`src/rtl/matrix_res_serializer.sv`:
```
`default_nettype none
// ============================================================================
// Module   : matrix_res_serializer
// Brief    : Buffers packed 2x2 matrices in a small FIFO and streams them out
//            one element per handshake with index and last-element flag.
// Revision : 1.0 - initial release
// ============================================================================
module matrix_res_serializer #(
    parameter int ELEM_W = 8,
    parameter int DEPTH  = 2,
    parameter int CNT_W  = 8
) (
    input  logic                  clk,
    input  logic                  rst,
    input  logic [4*ELEM_W-1:0]   in_data,
    input  logic                  in_valid,
    output logic                  in_ready,
    output logic [ELEM_W-1:0]     out_data,
    output logic [1:0]            out_idx,
    output logic                  out_last,
    output logic                  out_valid,
    input  logic                  out_ready,
    output logic [CNT_W-1:0]      frames_out
);

    localparam int               PTR_W       = $clog2(DEPTH);
    localparam logic [PTR_W:0]   c_FULL      = (PTR_W+1)'(DEPTH);
    localparam logic [PTR_W:0]   c_CNT_ONE   = (PTR_W+1)'(1);
    localparam logic [PTR_W-1:0] c_PTR_ONE   = (PTR_W)'(1);
    localparam logic [0:0]       c_ST_EMPTY  = 1'b0;
    localparam logic [0:0]       c_ST_STREAM = 1'b1;

    logic [4*ELEM_W-1:0] r_mem [DEPTH];
    logic [PTR_W-1:0]    r_wptr;
    logic [PTR_W-1:0]    r_rptr;
    logic [PTR_W:0]      r_count;
    logic [1:0]          r_idx;
    logic [CNT_W-1:0]    r_frames;
    logic [0:0]          r_state;

    logic [0:0]          w_state_next;
    logic [PTR_W:0]      w_count_next;
    logic                w_push;
    logic                w_fire;
    logic                w_pop;
    logic [4*ELEM_W-1:0] w_head;
    logic [1:0]          w_sel;

    // in_ready looks only at the registered count: a pop in the same cycle
    // does not open a slot until the next cycle.
    assign in_ready = rst & (r_count != c_FULL);
    assign w_push   = in_valid & in_ready;
    assign w_fire   = out_valid & out_ready;
    assign w_pop    = w_fire & (r_idx == 2'd3);
    assign w_head   = r_mem[r_rptr];
    assign w_sel    = 2'd3 - r_idx;

    always_comb begin
        w_count_next = r_count;
        case ({w_push, w_pop})
            2'b10:   w_count_next = r_count + c_CNT_ONE;
            2'b01:   w_count_next = r_count - c_CNT_ONE;
            default: w_count_next = r_count;
        endcase
    end

    // Word storage needs no reset; contents are only observed while count > 0.
    always_ff @(posedge clk) begin
        if (w_push) begin
            r_mem[r_wptr] <= in_data;
        end
    end

    always_ff @(posedge clk or negedge rst) begin
        if (!rst) begin
            r_wptr   <= '0;
            r_rptr   <= '0;
            r_count  <= '0;
            r_idx    <= 2'd0;
            r_frames <= '0;
        end else begin
            r_count <= w_count_next;
            if (w_push) begin
                r_wptr <= r_wptr + c_PTR_ONE;
            end
            if (w_fire) begin
                if (r_idx == 2'd3) begin
                    r_idx    <= 2'd0;
                    r_rptr   <= r_rptr + c_PTR_ONE;
                    r_frames <= r_frames + CNT_W'(1);
                end else begin
                    r_idx <= r_idx + 2'd1;
                end
            end
        end
    end

    // FSM: state register
    always_ff @(posedge clk or negedge rst) begin
        if (!rst) begin
            r_state <= c_ST_EMPTY;
        end else begin
            r_state <= w_state_next;
        end
    end

    // FSM: next state follows the occupancy after this edge
    always_comb begin
        w_state_next = c_ST_EMPTY;
        if (w_count_next != '0) begin
            w_state_next = c_ST_STREAM;
        end
    end

    // FSM: outputs
    always_comb begin
        out_valid = 1'b0;
        out_data  = '0;
        out_idx   = r_idx;
        out_last  = 1'b0;
        if (r_state == c_ST_STREAM) begin
            out_valid = 1'b1;
            out_data  = w_head[int'(w_sel)*ELEM_W +: ELEM_W];
            out_last  = (r_idx == 2'd3);
        end
    end

    assign frames_out = r_frames;

endmodule
`default_nettype wire

```
`config.mk`:
```
export PLATFORM = ihp-sg13g2
export DESIGN_NAME = matrix_res_serializer
export DESIGN_NICKNAME = d
export VERILOG_FILES = /design/src/rtl/matrix_res_serializer.sv
export SDC_FILE = /design/constraint.sdc
export NUM_CORES = 1
export LEC_CHECK = 0
export BUFFER_PORTS_ARGS = -buffer_cell sg13g2_buf_4
export CAP_MARGIN = 0
export CELL_PAD_IN_SITES_DETAIL_PLACEMENT = 1
export CELL_PAD_IN_SITES_GLOBAL_PLACEMENT = 2
export CORE_ASPECT_RATIO = 0.75
export CORE_UTILIZATION = 40
export CTS_CLUSTER_SIZE = 8
export DETAILED_ROUTE_END_ITERATION = 7
export PLACE_DENSITY = 0.85
export REMOVE_ABC_BUFFERS = 1
export SETUP_SLACK_MARGIN = 0.1
export SLEW_MARGIN = 10
export SYNTH_ARGS = -nofsm -noshare
export SYNTH_HDL_FRONTEND = slang
export SYNTH_SLANG_ARGS = --single-unit
```
`constraint.sdc`:
```
create_clock -name clk -period 1.3 [get_ports clk]
set_clock_uncertainty 0.05 [all_clocks]
set_input_delay 0.065 -clock clk [delete_from_list [all_inputs] [get_ports clk]]
set_output_delay 0.065 -clock clk [all_outputs]
set_load 0.03 [all_outputs]
```
==> impl_metrics.ini <==
[floorplanning]
rows = 29
floorplan.tapcells = 0
initial_utilization_pct = 40.9
dieArea_mm2 = 0.0270
vertical_die_dimension_um = 147
chipWidth_um = 184
placeableCoreArea_mm2 = 0.0163
pin_count = 57

[clocking]
tritoncts = done
worst_setup_hold_path_clk_slew_ps = 30
htree_num_levels = 4
worstSkewPairLatency_ps = 290
ctsRootBufferMaster = buf_8
cts.sink_count = 79
cts.path.max_buffers = 2
cts_made_buffers = 17

[pwr]
max-vdd-ir-drop_v = 0.0112
p_per_area_mw_per_mm2 = 1230
switching_power_total_mw = 2.59
clock_power_share_pct = 22.6
pwr-share-seq_pct = 46.4
p_leak_nw = 482
power.share.combinational_pct = 31.0
netSwitchingFraction_pct = 22.4
design_power_total_mw = 11.6
cell_internal_pwr_mw = 8.97

[global_routing]
grt_overflow_total = 0
grt_first_pass_wirelength_um = 18200
via_count_of_the_first_global_routing_pass = 2678
grt_max_degree = 17
globalRouteTotalUtil_pct = 6.09
grt_antenna_before_repair = 0

[run_status]
violations_in_the_final_reports = fanout limit
run_status = finished, violations left

[logic_synthesis]
ys_types = 30
post-synth-top-count-cell = dfrbpq_1
synth_comb_area_leader = multiplexers
synth.top_cell.area_share_pct = 58.2
synthSimpleGateAreaFrac_pct = 5.04
synth.ff_latch_count = 79
postSynth.topFlopCell = dfrbpq_1
mappedNetlistArea_mm2 = 0.00666
synthXorXnorAreaFrac_pct = 2.84
synth_cells = 240
yosys-top-cells-area = dfrbpq_1 (58%), mux2_1 (19%), mux4_1 (9.2%)
synth.largest_area_cell = dfrbpq_1
synth.area.mux_share_pct = 29.4
complex_gate_fraction_of_the_synthesized_area_pct = 0.763
synth_area_per_cell_um2 = 27.7
synth_seq_area_share_pct = 58.2
yosys_warnings = 1
synthTopCellsByCount = dfrbpq_1 (79), mux2_1 (71), mux4_1 (16)

[sta]
rsz0062_at_grt = yes
report.final.hold_viol_count = 0
setup_viol = 0
number_of_max_fanout_violations_in_the_final_report = 1
final.setup.worst_slack_ps = 22.8
timing.final.crit_share_pct = 98.2
worst_slew_margin_pct = 89.1
finalMaxSlewViolations = 0
setup-tns-final_ps = 0
timing_worst_slew_pin_value_ps = 272
timing.final.crit_period_ps = 1280
final.hold.worst_slack_ps = 41.7
timing.fmax_mhz = 783

[drt]
avgViaCountPerCell = 5.40
metal4_length_um = 73
route.layer.metal2.wl_um = 6240
postRouteAntennaNets = 0
metal3RoutedLength_um = 5360
first_pass_iters = 4
drt-total-wl_um = 11700
route.detailed.wl_per_inst_um = 27.5
dr_total_vias = 2289
remaining_drc_errors = 0
detailedRoute.firstIterationViolations = 87

[critical_path]
setup.worst_path.start_class = register
crit_type = register to output pin
required_time_worst_endpoint_ps = 1190
worstSetupEndpointType = output pin
crit_fanout = 8
critPathArrivalTime_ps = 1160

[finish]
drive_above_1_share_pct = 23.6
antenna_fix_cells = 0
area_overhead_vs_synth_pct = 40.8
final_core_utilization_pct = 57.6
fin_area_mm2 = 0.00937
layout.nets = 461
final_cell_count_no_fill = 424

[placement]
hpwl_um = 8660
placement.cell_area_mm2 = 0.00795
gpl.final_weighted_congestion = 0.498
dp.cells = 368
port_buffers = 56
preCtsSetupSlack_ps = 134

[run]
max_cap_violations = 0

[hold_path]
min-delay-path-class = input port to register
## path summary, 6_finish.rpt
| kind | start | endpoint | slack, ps | cells after the start |
|---|---|---|---|---|
| min in group asynchronous | rst | r_count[1] | 280 | 2 |
| max in group asynchronous | rst | frames_out[4] | 640 | 3 |
| hold reg to reg | frames_out[7] | frames_out[7] | 230 | 1 |
| setup / recovery | out_idx[1] | out_data[6] | 20 | 5 |
| hold / removal | in_valid | r_wptr | 40 | 4 |
| setup reg to reg | r_count[1] | r_mem[1][0] | 160 | 5 |
## layer usage
layer	global-route usage [%]	part of all wire, %	vias to the layer above
Metal1	-	-	1254
Metal2	14.7	53	1025
Metal3	10.1	46	10
Metal4	0	0.62	0
Metal5	0	0	-
## flip-flops by register name, indices dropped and copies added (netlist names)
| register | cells |
|---|---|
| r_count | 2 |
| frames_out | 8 |
| r_state | 1 |
| out_idx | 2 |
| r_rptr | 1 |
| r_mem | 64 |
| r_wptr | 1 |
## area by class of cell
cell class | count | area, um^2
Clock inverter | 1 | 5.44
Clock buffer | 17 | 749
Fill cell | 918 | 6890
Sequential cell | 79 | 3870
Inverter | 4 | 21.8
Timing Repair Buffer | 118 | 1720
Multi-Input combinational cell | 141 | 2540
Tie cell | 64 | 464
## logic make-up (layout without fill, tap and decap cells)
group / Yosys count / count (layout)
mux: 90 / 90
flops: 79 / 79
simple gates: 34 / 34
buf+inv: 19 / 140
xor+xnor: 13 / 13
compound gates: 4 / 4
other cells: 1 / 64
## power groups by stage
stage	Combinational, mW	Clock, mW	Sequential (mW)
2_1_floorplan	2.21	0	5.43
3_3_place_gp	3.26	0	5.39
3_5_place_dp	3.32	0	5.41
4_1_cts	3.57	2.65	5.39
5_1_grt	3.85	2.75	5.48
6_report	3.58	2.62	5.36
## critical path, cell delays in order (launching register included)
cell      delay, ps
dfrbpq_2        220
buf_8           120
mux4_1          240
mux2_1          120
and2_1           80
buf_4            90
## layout by cell type (no fill, tap or decap), types with 2 or more instances in the layout
master / instances
dfrbpq_1: 77
and2_2: 2
nor2_1: 4
buf_8: 8
buf_2: 7
dfrbpq_2: 2
mux4_1: 16
mux2_2: 3
nand3_1: 2
mux2_1: 71
nor3_1: 2
nand4_1: 3
buf_4: 59
xnor2_1: 11
buf_16: 16
inv_1: 5
dlygate4sd3_1: 34
and2_1: 7
xor2_1: 2
nand2_1: 5
a221oi_1: 2
tiehi: 64
buf_1: 11
## what timing repair did
action	4_1_cts	5_1_grt
setup buffers	3	1
endpoints found under the setup margin	13	40
cloned	0	0
endpoints found under the hold margin	67	0
pin swaps	0	1
hold buffers	34	0
gates resized for setup	10	7
(Power assumes the default switching activity.)
